<file path="src/rtl/cmp_minmax_seq.sv">
// cmp_minmax_seq: finds the unsigned maximum and minimum of a burst of samples
// using one shared magnitude comparator, time-multiplexed between the running
// max (CMP_MAX) and the running min (CMP_MIN).
// Optional feature macro: CMP_IDX_EN adds max_idx/min_idx (burst position of
// each retained extreme).
module cmp_minmax_seq #(
    parameter int unsigned DATA_W = 8,
    parameter int unsigned LEN_W  = 8
) (
    input  logic              clk,
    input  logic              rst_n,
    input  logic              start,
    input  logic [LEN_W-1:0]  len,
    input  logic              abort,
    input  logic              in_valid,
    input  logic [DATA_W-1:0] in_data,
    output logic              in_ready,
    output logic              busy,
    output logic              out_valid,
    input  logic              out_ready,
    output logic [DATA_W-1:0] max_val,
    output logic [DATA_W-1:0] min_val
`ifdef CMP_IDX_EN
   ,output logic [LEN_W-1:0]  max_idx,
    output logic [LEN_W-1:0]  min_idx
`endif
);

    localparam logic [2:0] S_IDLE    = 3'd0;
    localparam logic [2:0] S_ACCEPT  = 3'd1;
    localparam logic [2:0] S_CMP_MAX = 3'd2;
    localparam logic [2:0] S_CMP_MIN = 3'd3;
    localparam logic [2:0] S_DONE    = 3'd4;

    logic [2:0]        state_q;
    logic [2:0]        state_d;
    logic [LEN_W-1:0]  len_q;
    logic [LEN_W-1:0]  count_q;
    logic              first_q;
    logic [DATA_W-1:0] sample_q;

    logic              start_acc;
    logic              take_sample;
    logic              upd_max;
    logic              upd_min;
    logic              step;

    logic [DATA_W-1:0] cmp_b_c;
    logic              cmp_gt_c;
    logic              cmp_lt_c;

    // Shared comparator: operand b follows the phase (max first, then min)
    always_comb begin
        cmp_b_c  = (state_q == S_CMP_MAX) ? max_val : min_val;
        cmp_gt_c = (sample_q > cmp_b_c);
        cmp_lt_c = (sample_q < cmp_b_c);
    end

    // Next-state and datapath enables; abort overrides everything
    always_comb begin
        state_d     = state_q;
        start_acc   = 1'b0;
        take_sample = 1'b0;
        upd_max     = 1'b0;
        upd_min     = 1'b0;
        step        = 1'b0;
        if (abort) begin
            state_d = S_IDLE;
        end else begin
            case (state_q)
                S_IDLE: begin
                    if (start && (len != '0)) begin
                        start_acc = 1'b1;
                        state_d   = S_ACCEPT;
                    end
                end
                S_ACCEPT: begin
                    if (in_valid) begin
                        take_sample = 1'b1;
                        state_d     = S_CMP_MAX;
                    end
                end
                S_CMP_MAX: begin
                    upd_max = first_q || cmp_gt_c;
                    state_d = S_CMP_MIN;
                end
                S_CMP_MIN: begin
                    upd_min = first_q || cmp_lt_c;
                    step    = 1'b1;
                    state_d = (count_q == (len_q - LEN_W'(1))) ? S_DONE : S_ACCEPT;
                end
                S_DONE: begin
                    if (out_ready) begin
                        state_d = S_IDLE;
                    end
                end
                default: state_d = S_IDLE;
            endcase
        end
    end

    // State register
    always_ff @(posedge clk or negedge rst_n) begin
        if (!rst_n) begin
            state_q <= S_IDLE;
        end else begin
            state_q <= state_d;
        end
    end

    // Registered status outputs decoded from the upcoming state
    always_ff @(posedge clk or negedge rst_n) begin
        if (!rst_n) begin
            in_ready  <= 1'b0;
            busy      <= 1'b0;
            out_valid <= 1'b0;
        end else begin
            in_ready  <= (state_d == S_ACCEPT);
            busy      <= (state_d != S_IDLE);
            out_valid <= (state_d == S_DONE);
        end
    end

    // Burst bookkeeping and running extremes (ties never update)
    always_ff @(posedge clk or negedge rst_n) begin
        if (!rst_n) begin
            len_q    <= '0;
            count_q  <= '0;
            first_q  <= 1'b0;
            sample_q <= '0;
            max_val  <= '0;
            min_val  <= '1;
`ifdef CMP_IDX_EN
            max_idx  <= '0;
            min_idx  <= '0;
`endif
        end else begin
            if (start_acc) begin
                len_q   <= len;
                count_q <= '0;
                first_q <= 1'b1;
            end
            if (take_sample) begin
                sample_q <= in_data;
            end
            if (upd_max) begin
                max_val <= sample_q;
`ifdef CMP_IDX_EN
                max_idx <= count_q;
`endif
            end
            if (upd_min) begin
                min_val <= sample_q;
`ifdef CMP_IDX_EN
                min_idx <= count_q;
`endif
            end
            if (step) begin
                count_q <= count_q + LEN_W'(1);
                first_q <= 1'b0;
            end
        end
    end

endmodule

</file>
<file path="config.mk">
export PLATFORM = asap7
export DESIGN_NAME = cmp_minmax_seq
export DESIGN_NICKNAME = d
export VERILOG_FILES = /design/src/rtl/cmp_minmax_seq.sv
export SDC_FILE = /design/constraint.sdc
export NUM_CORES = 1
export LEC_CHECK = 0
export ABC_AREA = 1
export BUFFER_PORTS_ARGS = -buffer_cell BUFx3_ASAP7_75t_R
export CORE_MARGIN = 1
export CORE_UTILIZATION = 30
export CORNER = WC
export CTS_CLUSTER_DIAMETER = 15
export DETAILED_ROUTE_END_ITERATION = 10
export GPL_TIMING_DRIVEN = 1
export HOLD_SLACK_MARGIN = 5.0
export PLACE_DENSITY = 0.56
export SLEW_MARGIN = 20
export SYNTH_ARGS = -nofsm -noshare
export SYNTH_HDL_FRONTEND = slang
export SYNTH_SLANG_ARGS = --single-unit
</file>
<file path="constraint.sdc">
# times in ps, capacitances in fF
create_clock -name clk -period 1110 [get_ports clk]
set_input_delay 111 -clock clk [delete_from_list [all_inputs] [get_ports clk]]
set_output_delay 111 -clock clk [all_outputs]
set_load 0.5 [all_outputs]
</file>
# Word-level counts from Yosys, hierarchy flattened
# Index checks and enable logic that the tools add are counted.
dict set report op_classes {
  n_reduce_logical 7
  n_mux 23
  n_addsub 2
  n_eq_ne 7
  n_lt_le_gt_ge 2
}
# op count
set ops {}
lappend ops {{$mux W8} 3}
lappend ops {{$mux W3} 5}
lappend ops {{$pmux W3 S5} 1}
lappend ops {{$mux W1} 14}
lappend ops {{$add A8 B1 Y8 const B} 1}
lappend ops {{$eq A8 B8 Y1} 1}
lappend ops {{$gt A8 B8 Y1} 1}
lappend ops {{$lt A8 B8 Y1} 1}
lappend ops {{$reduce_bool A8 Y1} 1}
lappend ops {{$sub A8 B1 Y8 const B} 1}
lappend ops {{$eq A3 B1 Y1 const B} 2}
lappend ops {{$eq A3 B2 Y1 const B} 2}
lappend ops {{$eq A3 B3 Y1 const B} 2}
lappend ops {{$logic_not A3 Y1} 1}
lappend ops {{$reduce_bool A3 Y1} 1}
lappend ops {{$logic_or A1 B1 Y1} 2}
lappend ops {{$reduce_bool A2 Y1} 1}
lappend ops {{$logic_and A1 B1 Y1} 1}
dict set report word_totals {
  out_inout_bits 19
  reg_bits 47
  elab_cells 51
  input_bits 22
}

# Depth between registers and ports, before layout
# Gate-level depths: netlist (run 1).
dict set report logic_depth {
  word_depth 7
  ltp_mapped 14
  mapped_depth_nobuf 12
}

# Least setup slack after synthesis (run 1)
# OpenSTA, ideal clock, no wires.
dict set report synth_path {
  kind {register -> register}
  from {reg state_q[0]}
  to {reg min_val[6]}
  synth_period_minus_slack_ps 543.6
  setup_ps 39.2
  required_time_ps 1070.8
  arrival_ps 504.4
  slack_ps 566.4
  path_buffers 2
  stages_incl_launch_ff 14
  cell_sequence {DFFASRHQNx1 -> BUFx6f -> NAND2x2 -> NOR2x2 -> NAND2x2 -> AOI21x1 -> AOI21x1 -> INVx1 -> AOI21x1 -> OAI21x1 -> AOI21x1 -> BUFx6f -> NAND2x2 -> OAI21x1}
}
dict set report synth_via {
  elab_chain_cells 6
  elab_cells_between_ends 7
  cone_classes {1 x order compare; 2 x eq/ne; 3 x mux; 1 x reduce/logical}
}
# item line
set synth_rtl {}
lappend synth_rtl {{from (decl)} 35} ;# logic [2:0] state_q;
lappend synth_rtl {{from (signal assigned)} 107} ;# state_q <= state_d;
lappend synth_rtl {{$eq A3 B2 Y1} 54} ;# cmp_b_c = (state_q == S_CMP_MAX) ? max_val : min_val;
lappend synth_rtl {{$mux W8} 54}
lappend synth_rtl {{$lt A8 B8 Y1} 56} ;# cmp_lt_c = (sample_q < cmp_b_c);
lappend synth_rtl {{$logic_or A1 B1 Y1} 88} ;# upd_min = first_q || cmp_lt_c;
lappend synth_rtl {{$mux W1 *} 70} ;# case (state_q)
lappend synth_rtl {{$mux W1 *} 67} ;# if (abort) begin
lappend synth_rtl {{to (signal assigned)} 153} ;# min_val <= sample_q;
lappend synth_rtl {{to (decl)} 22} ;# output logic [DATA_W-1:0] min_val
# Every way passes the cells marked *; elsewhere a longest branch is shown, timed or not.
# A chain may end at the register's enable or synchronous reset.

# Final worst setup path (run 1)
dict set report layout_path {
  from {reg state_q[0]}
  to {reg min_val[4]}
}
# Same word-level chain as after synthesis.

==> impl_metrics.py, run 1 <==
metrics = {
    "run_status": {
        "status": "finished, final reports clean",
    },
    "clock_tree": {
        "cts_inserted_buffers": 5,
        "cts_tree": "done",
        "cts_setup_buffers": 0,
        "holdBufCountCts": 0,
        "clockBufferDepth": 2,
        "cts_resized": 0,
        "cts_max_level": 2,
        "insertion_delay_ps": 89,
        "numClockSinks": 46,
        "clk_pin_slew_ps": 44,
        "clockRootBuffer": "BUFx4",
    },
    "setup_path": {
        "rrSetupSlack_ps": 406,
        "critPathTopFamily": "simple AND/OR/NAND/NOR gates",
        "crit_chain": "NAND2x2 > NOR2x2 > NAND2x2 > AOI21x1 > AOI21x1 > INVx1 > AOI21x1 > OAI21x1 > AOI21x1 > BUFx2 > NAND2x1 > OAI21x1",
        "r2r_cells": 12,
        "start_kind": "flop",
        "critical_path_depth": 12,
        "crit_fanout": 16,
        "critPathBufInv": 2,
        "rr_startpoint": "state_q[0]",
        "critical_path_required_ps": 1164,
        "crit_type": "reg2reg",
        "path_common_cell": "AOI21x1",
        "r2r-end": "min_val[4]",
        "critPathMaxStageDelay_ps": 141,
        "cp_slowest_cell": "DFFASRHQNx1",
        "worst_ep_arrival_time_ps": 758,
        "end_kind": "flop",
    },
    "die": {
        "die-width_um": 14.66,
        "die_h_um": 14.66,
        "start_util_pct": 30.66,
        "ios": 41,
        "core-area_um2": 156.9,
        "row_count": 46,
        "design.die.area_um2": 215.0,
    },
    "synthesis": {
        "synth.avg_cell_area_um2": 0.1355,
        "async_flop_share_pct": 100.0,
        "ys_warn_count": 1,
        "synthFlopType": "DFFASRHQNx1",
        "ys_types": 30,
        "synth.area.top_cells": "DFFASRHQNx1 (36%), OAI21x1 (12%), NAND2x1 (6.0%), NOR2x1 (6.0%), AOI21x1 (5.8%)",
        "syn_inst": 355,
        "netlist_area_um2": 48.11,
        "yosys-top-cells-count": "INVx1 (56), OAI21x1 (49), DFFASRHQNx1 (46), NAND2x1 (33), NOR2x1 (33)",
        "yosysTopAreaCell": "DFFASRHQNx1",
        "synth_top_area_share_pct": 36.24,
        "yosysMostFrequentCell": "INVx1",
        "synth-seq-cells": 46,
        "yosysSeqAreaShare_pct": 36.24,
    },
    "power": {
        "p_sw_uw": 95.54,
        "p_clk_share_pct": 11.0,
        "power_density_nw_per_um2": 3570,
        "p_int_uw": 106.1,
        "p_sw_share_pct": 47.25,
        "p_seq_share_pct": 33.9,
        "vdd_drop_max_uv": 772.1,
        "power.leakage_nw": 512.9,
        "combPwrFrac_pct": 55.1,
    },
    "routing": {
        "drc": 0,
        "drt_iter0_markers": 67,
        "ant_nets": 0,
        "first_pass_iters": 2,
        "vias": 3199,
        "via_per_inst": 6.002,
        "wl_per_cell_um": 1.692,
        "wl_um": 902,
    },
    "placed_design": {
        "io_buffers": 40,
        "gp_congestion": 0.5373,
        "hpwl_um": 715,
    },
    "timing": {
        "period_minus_slack_ps": 703.7,
        "hold_viol_final": 0,
        "setup_tns_ps": 0,
        "fmax_mhz": 1421,
        "final_max_slew_viol_count": 0,
        "rsz0062_at_grt": "no",
        "skew_ps": 7.547,
        "setup_viol": 0,
        "tightestPinTransition_ps": 188.8,
        "final.hold.worst_slack_ps": 11.40,
        "slew_headroom_pct": 41.00,
        "period_share_pct": 63.40,
    },
    "layout": {
        "insertedDiodeCount": 0,
        "nets": 462,
        "utilization_pct": 36.09,
        "fillers": 799,
        "drive_gt1_share_pct": 19.50,
        "syn2layout_area_growth_pct": 17.73,
    },
    "global_route": {
        "grt_max_degree": 47,
        "grt_pass1_vias": 3081,
        "overflow": 0,
        "track_usage_pct": 5.478,
        "grt_pass1_wl_mm": 1.486,
    },
    "worst_hold_path": {
        "hold_class": "in2async",
    },
    "job": {
        "cap_violations": 0,
    },
}
cell families (layout without fill, tap and decap cells):
logic type / count (synthesis) / in the layout / synth area share (%)
compound gates: 103 / 103 / 23.67
xor+xnor: 11 / 11 / 3.667
buf+inv: 72 / 113 / 8.606
flops: 46 / 46 / 36.24
other cells: 1 / 46 / 0.09091
simple gates: 122 / 122 / 27.73
per-stage QoR:
step / instances / instance area, µm² / setup WS, ps / power (mW)
floorplan: 400 / 50.08 / 566.4 / 0.1606
global placement: 519 / 54.78 / 429.6 / 0.1799
detailed placement: 523 / 55.30 / 413.8 / 0.1819
CTS: 531 / 56.12 / 408.3 / 0.2040
global route: 533 / 56.64 / 379.6 / 0.2122
finish: 533 / 56.64 / 406.3 / 0.2022
sequential cells by signal (all words and copies together), names as in the netlist:
| register | count |
|---|---|
| min_val | 8 |
| state_q | 2 |
| busy | 1 |
| count_q | 8 |
| len_q | 8 |
| first_q | 1 |
| sample_q | 8 |
| max_val | 8 |
| in_ready | 1 |
| out_valid | 1 |
cell usage in the layout, fill, tap and decap left out:
cell         netlist  layout
AND2x2             5       5
AND2x4             2       2
AND3x1             5       5
AND4x1             4       4
AND5x1             2       2
AO21x1            23      23
AO22x1             3       3
AO32x1             1       1
AOI21x1           24      24
BUFx12f            1       2
BUFx2              8       2
BUFx3              1      40
BUFx4              0       5
BUFx4f             1       2
BUFx6f             4       2
DFFASRHQNx1       46      46
INVx1             56      56
INVx2              1       1
INVx4              0       1
INVx5              0       1
INVx6              0       1
NAND2x1           33      33
NAND2x2            6       6
NAND3x1           12      12
NOR2x1            33      33
NOR2x2             2       2
NOR3x1            11      11
NOR3x2             1       1
OA21x2             2       2
OAI21x1           49      49
OAI22x1            1       1
OR4x1              6       6
TIEHIx1            1      46
XOR2x2            11      11
per-layer routing:
metal | routed length (µm) | vias to the layer above | GRT usage [%] | share of wire [%]
M1 | - | 1278 | - | -
M2 | 387 | 1812 | 12.58 | 43
M3 | 431 | 80 | 10.52 | 48
M4 | 50 | 27 | 1.805 | 5.5
M5 | 33 | 2 | 1.920 | 3.7
M6 | 0 | 0 | 0 | 0
M7 | 0 | - | 0 | 0
power by group through the flow:
stage          logic (mW)  registers [mW]  clock network, mW
2_1_floorplan      0.0943          0.0663                  0
3_3_place_gp        0.110          0.0700                  0
3_5_place_dp        0.112          0.0700                  0
4_1_cts             0.112          0.0689             0.0230
5_1_grt             0.118          0.0700             0.0240
6_report            0.111          0.0686             0.0222
final cells by class:
class / instances / area, µm² / area share [%]
Tap cell: 92 / 2.683 / 4.736
Multi-Input combinational cell: 236 / 26.49 / 46.77
Clock buffer: 5 / 0.5103 / 0.9009
Sequential cell: 46 / 17.44 / 30.79
Tie cell: 46 / 2.012 / 3.552
Clock inverter: 3 / 0.3062 / 0.5405
Inverter: 57 / 2.508 / 4.427
Timing Repair Buffer: 48 / 4.695 / 8.288
worst max path at each step:
stage | startpoint | endpoint | slack [ps]
3_3_place_gp | state_q[0] | min_val[5] | 430
4_1_cts | state_q[0] | min_val[4] | 408
2_1_floorplan | state_q[0] | min_val[6] | 566
6_report | state_q[0] | min_val[4] | 406
5_1_grt | state_q[0] | min_val[4] | 380
3_5_place_dp | state_q[0] | min_val[4] | 414
Note: power is estimated with default switching activity, not from simulation.
==> run 2: changes to the inputs <==
Settings changed: PLACE_DENSITY 0.56 to 0.58.
Clock period 1110 ps to 605 ps, I/O delays scaled along.
==> impl_metrics.py, run 2 (synthesis gave the netlist of run 1 again) <==
metrics = {
    "run_status": {
        "status": "finished, final reports clean",
    },
    "power": {
        "vdd_drop_max_uv": 1525,
        "power.leakage_nw": 530.1,
        "power.total_uw": 372.3,
        "power_density_nw_per_um2": 6406,
    },
    "clock_tree": {
        "cts_max_level": 2,
        "insertion_delay_ps": 86,
        "clockRootBuffer": "BUFx4",
        "clockBufferDepth": 2,
        "cts_tree": "done",
        "clk_pin_slew_ps": 41,
        "numClockSinks": 46,
        "cts_inserted_buffers": 5,
    },
    "timing": {
        "fmax_mhz": 1733,
        "setup_tns_ps": 0,
        "setup_viol": 0,
        "period_share_pct": 95.38,
        "hold_viol_final": 0,
        "slew_headroom_pct": 27.10,
        "skew_ps": 5.170,
        "tightestPinTransition_ps": 233.3,
        "period_minus_slack_ps": 577.0,
        "rsz0062_at_grt": "no",
        "final_max_slew_viol_count": 0,
    },
    "layout": {
        "final_cell_mix": "INVx1 (55), OAI21x1 (49), DFFASRHQNx1 (46), TIEHIx1 (46), BUFx3 (40)",
        "fillers": 774,
        "syn2layout_area_growth_pct": 20.79,
        "nets": 489,
        "layout_commonest_cell": "INVx1",
        "insertedDiodeCount": 0,
        "drive_gt1_share_pct": 24.36,
    },
    "global_route": {
        "overflow": 0,
        "m2_usage_pct": 11.66,
        "grt_max_degree": 47,
        "track_usage_pct": 5.480,
        "grt_pass1_vias": 3223,
        "grt_pass1_wl_mm": 1.499,
        "gr-usage-m4_pct": 1.805,
        "use_m3_pct": 11.45,
        "top_usage_layer": "M2",
    },
    "setup_path": {
        "critical_path_required_ps": 662,
        "path_common_cell": "OAI21x1",
        "crit_chain": "BUFx2 > AND2x2 > AOI21x1 > OAI21x1 > NAND2x1 > NAND2x2 > INVx1 > NAND2x2 > OAI21x1 > AOI21x1 > OAI21x1 > NAND2x1",
        "worst_ep_arrival_time_ps": 634,
        "critPathTopFamily": "compound AO/OA/AOI/OAI gates",
        "crit_fanout": 8,
        "critPathBufInv": 2,
        "cp_slowest_cell": "DFFASRHQNx1",
        "end_kind": "flop",
        "start_kind": "flop",
        "crit_type": "reg2reg",
        "critPathMaxStageDelay_ps": 106,
    },
    "placed_design": {
        "hpwl_um": 695.2,
        "io_buffers": 40,
        "gp_congestion": 0.5421,
    },
    "routing": {
        "vias": 3350,
        "ant_nets": 0,
        "drt_iter0_markers": 34,
        "wl_um": 902,
        "wl_per_cell_um": 1.611,
        "first_pass_iters": 4,
        "via_per_inst": 5.982,
        "drc": 0,
    },
    "die": {
        "core-area_um2": 156.9,
        "die_h_um": 14.66,
        "row_count": 46,
        "die-width_um": 14.66,
        "start_util_pct": 30.66,
        "design.die.area_um2": 215.0,
        "ios": 41,
    },
    "job": {
        "cap_violations": 0,
    },
    "worst_hold_path": {
        "hold_class": "in2async",
    },
}
run 2: cell count changes in the layout (fill, tap and decap cells not counted), sizes merged:
cell | before | now
INV | 60 | 59
BUF | 53 | 81
run 2: through the flow:
step	cell area, µm²	instances	util (%)	hold WS, ps	worst slack (ps)
after floorplan	50.08	400	-	17.66	61.36
after global placement	55.49	528	35.36	90.92	29.16
after detailed placement	55.49	528	35.36	92.33	18.41
after CTS	57.40	552	36.58	7.638	12.16
after global routing	58.12	560	37.03	6.832	5.764
final	58.12	560	37.03	5.144	27.97
run 2: layout make-up:
class | count | area [µm²] | share of cell area [%]
Clock buffer | 6 | 0.5832 | 1.004
Clock inverter | 2 | 0.1604 | 0.2760
Inverter | 57 | 2.522 | 4.340
Multi-Input combinational cell | 236 | 26.49 | 45.58
Sequential cell | 46 | 17.44 | 30.01
Tap cell | 92 | 2.683 | 4.616
Tie cell | 46 | 2.012 | 3.462
Timing Repair Buffer | 75 | 6.226 | 10.71
run 2: where the power goes:
| part | leakage, nW | switching (mW) | internal, mW |
|---|---|---|---|
| sequential | 104 | 0.0312 | 0.0940 |
| combinational | 415 | 0.118 | 0.0901 |
| clock | 11.7 | 0.0240 | 0.0142 |
run 2: worst reg2reg max path: stages, from the launching register on:
cell and delay [ps]:
DFFASRHQNx1 106, BUFx2 53, AND2x2 62, AOI21x1 37
OAI21x1 29, NAND2x1 26, NAND2x2 26, INVx1 23
NAND2x2 25, OAI21x1 24, AOI21x1 75, OAI21x1 34
NAND2x1 28
run 2: worst paths after layout:
kind	from	endpoint	slack (ps)	depth (start not counted)
hold / removal	rst_n	sample_q[3]	5	1
setup reg to reg	state_q[0]	max_val[6]	28	12
hold reg to reg	min_val[7]	min_val[7]	90	1
max in group asynchronous	rst_n	min_val[1]	488	1
min in group clk	in_data[0]	sample_q[0]	24	3
setup / recovery	state_q[0]	max_val[6]	28	12
run 2: routing by layer:
layer | up-vias | routed length [µm]
M6 | 0 | 0
M2 | 1862 | 353
M3 | 128 | 461
M1 | 1332 | -
M4 | 28 | 62
M5 | 0 | 25
M7 | - | 0
run 2: repair_timing:
action / 4_1_cts / 5_1_grt
resized for setup: 0 / 3
endpoints found under the hold margin: 16 / 0
setup endpoints to repair: 0 / 15
setup buffers: 0 / 6
hold buffers: 16 / 0
==> run 3: changes to the inputs <==
Settings changed: RECOVER_POWER set to 25, SLEW_MARGIN 20 to 10.
==> impl_metrics.py, run 3 (synthesis gave the netlist of run 1 again) <==
metrics = {
    "routing": {
        "drc": 0,
        "vias": 3318,
        "wl_um": 901,
        "via_per_inst": 5.946,
        "wl_per_cell_um": 1.615,
        "ant_nets": 0,
        "drt_iter0_markers": 51,
        "first_pass_iters": 4,
    },
    "timing": {
        "fmax_mhz": 1733,
        "period_minus_slack_ps": 576.9,
        "slew_headroom_pct": -5.312,
        "rsz0062_at_grt": "no",
        "setup_tns_ps": 0,
        "final_max_slew_viol_count": 47,
        "period_share_pct": 95.36,
        "setup_viol": 0,
        "skew_ps": 5.052,
        "hold_viol_final": 0,
        "tightestPinTransition_ps": 337.0,
    },
    "clock_tree": {
        "clk_pin_slew_ps": 41,
        "cts_tree": "done",
        "clockBufferDepth": 2,
        "cts_max_level": 2,
        "cts_inserted_buffers": 5,
        "insertion_delay_ps": 86,
        "numClockSinks": 46,
        "clockRootBuffer": "BUFx4",
    },
    "die": {
        "core-area_um2": 156.9,
        "design.die.area_um2": 215.0,
        "start_util_pct": 30.66,
        "ios": 41,
        "die-width_um": 14.66,
        "row_count": 46,
        "die_h_um": 14.66,
    },
    "power": {
        "vdd_drop_max_uv": 1525,
        "power_density_nw_per_um2": 6428,
        "power.total_uw": 372.0,
        "power.leakage_nw": 521.7,
    },
    "layout": {
        "utilization_pct": 36.87,
        "syn2layout_area_growth_pct": 20.27,
        "final_cell_mix": "INVx1 (55), OAI21x1 (49), DFFASRHQNx1 (46), TIEHIx1 (46), BUFx3 (39)",
        "nets": 487,
        "layout_commonest_cell": "INVx1",
        "drive_gt1_share_pct": 24.03,
        "fillers": 771,
        "insertedDiodeCount": 0,
    },
    "placed_design": {
        "io_buffers": 40,
        "hpwl_um": 695.2,
        "gp_congestion": 0.5421,
    },
    "setup_path": {
        "critical_path_required_ps": 662,
        "crit_type": "reg2reg",
        "end_kind": "flop",
        "crit_chain": "BUFx2 > AND2x2 > AOI21x1 > OAI21x1 > NAND2x1 > NAND2x2 > INVx1 > NAND2x2 > OAI21x1 > AOI21x1 > OAI21x1 > NAND2x1",
        "crit_fanout": 8,
        "path_common_cell": "OAI21x1",
        "start_kind": "flop",
        "worst_ep_arrival_time_ps": 634,
        "critPathMaxStageDelay_ps": 106,
        "cp_slowest_cell": "DFFASRHQNx1",
    },
    "run_status": {
        "violations": "slew limit",
        "status": "complete, but fails checks",
    },
    "global_route": {
        "overflow": 0,
        "grt_pass1_vias": 3223,
        "grt_max_degree": 47,
        "track_usage_pct": 5.480,
        "grt_pass1_wl_mm": 1.499,
    },
    "worst_hold_path": {
        "hold_class": "in2reg",
    },
    "job": {
        "cap_violations": 0,
    },
}
==> run 3: final timing paths <==
path / slack (ps) / to / startpoint / depth (start not counted)
max: 28 / max_val[6] / state_q[0] / 12
min: 24 / sample_q[1] / in_data[1] / 3
max reg2reg: 28 / max_val[6] / state_q[0] / 12
min reg2reg: 90 / min_val[7] / min_val[7] / 1
max in group asynchronous: 424 / min_val[1] / rst_n / 1
min in group asynchronous: 39 / sample_q[3] / rst_n / 1
==> run 3: timing repair <==
| action | in CTS | in global routing |
|---|---|---|
| hold buffers | 16 | 0 |
| endpoints found under the setup margin | 0 | 15 |
| gates resized for setup | 0 | 3 |
| endpoints found under the hold margin | 16 | 0 |
| setup buffers | 0 | 6 |
==> run 3: power by group <==
group          switching (mW)  leakage [nW]  internal (mW)
clock                  0.0241          11.7         0.0142
sequential             0.0311           104         0.0940
combinational           0.118           406         0.0898
total                   0.173           522          0.198
==> run 3: layout make-up <==
class	instances	area, µm²	area share (%)
Multi-Input combinational cell	236	26.49	45.78
Sequential cell	46	17.44	30.13
Timing Repair Buffer	73	5.978	10.33
Tap cell	92	2.683	4.636
Inverter	57	2.522	4.359
Tie cell	46	2.012	3.477
Clock buffer	6	0.5832	1.008
Clock inverter	2	0.1604	0.2771
==> run 3: layer usage <==
| layer | vias up | global-route usage [%] | routed length [µm] |
|---|---|---|---|
| M5 | 0 | 1.687 | 25 |
| M2 | 1839 | 11.66 | 350 |
| M7 | - | 0 | 0 |
| M3 | 125 | 11.45 | 461 |
| M4 | 26 | 1.805 | 64 |
| M1 | 1328 | - | - |
| M6 | 0 | 0 | 0 |
==> run 3: through the flow <==
| step | cells | hold WS [ps] | cell area (µm²) | worst slack, ps |
|---|---|---|---|---|
| 2_1_floorplan | 400 | 17.66 | 50.08 | 61.36 |
| 3_3_place_gp | 528 | 90.92 | 55.49 | 29.16 |
| 3_5_place_dp | 528 | 92.33 | 55.49 | 18.41 |
| 4_1_cts | 552 | 7.638 | 57.40 | 12.16 |
| 5_1_grt | 558 | 16.62 | 57.87 | 5.764 |
| 6_report | 558 | 23.64 | 57.87 | 28.10 |
==> run 3: critical path: cells and delay by family (launching register included) <==
family	cells	cell delay (ps)
compound gates	5	194
buf+inv	2	75
flops	1	106
simple gates	5	166
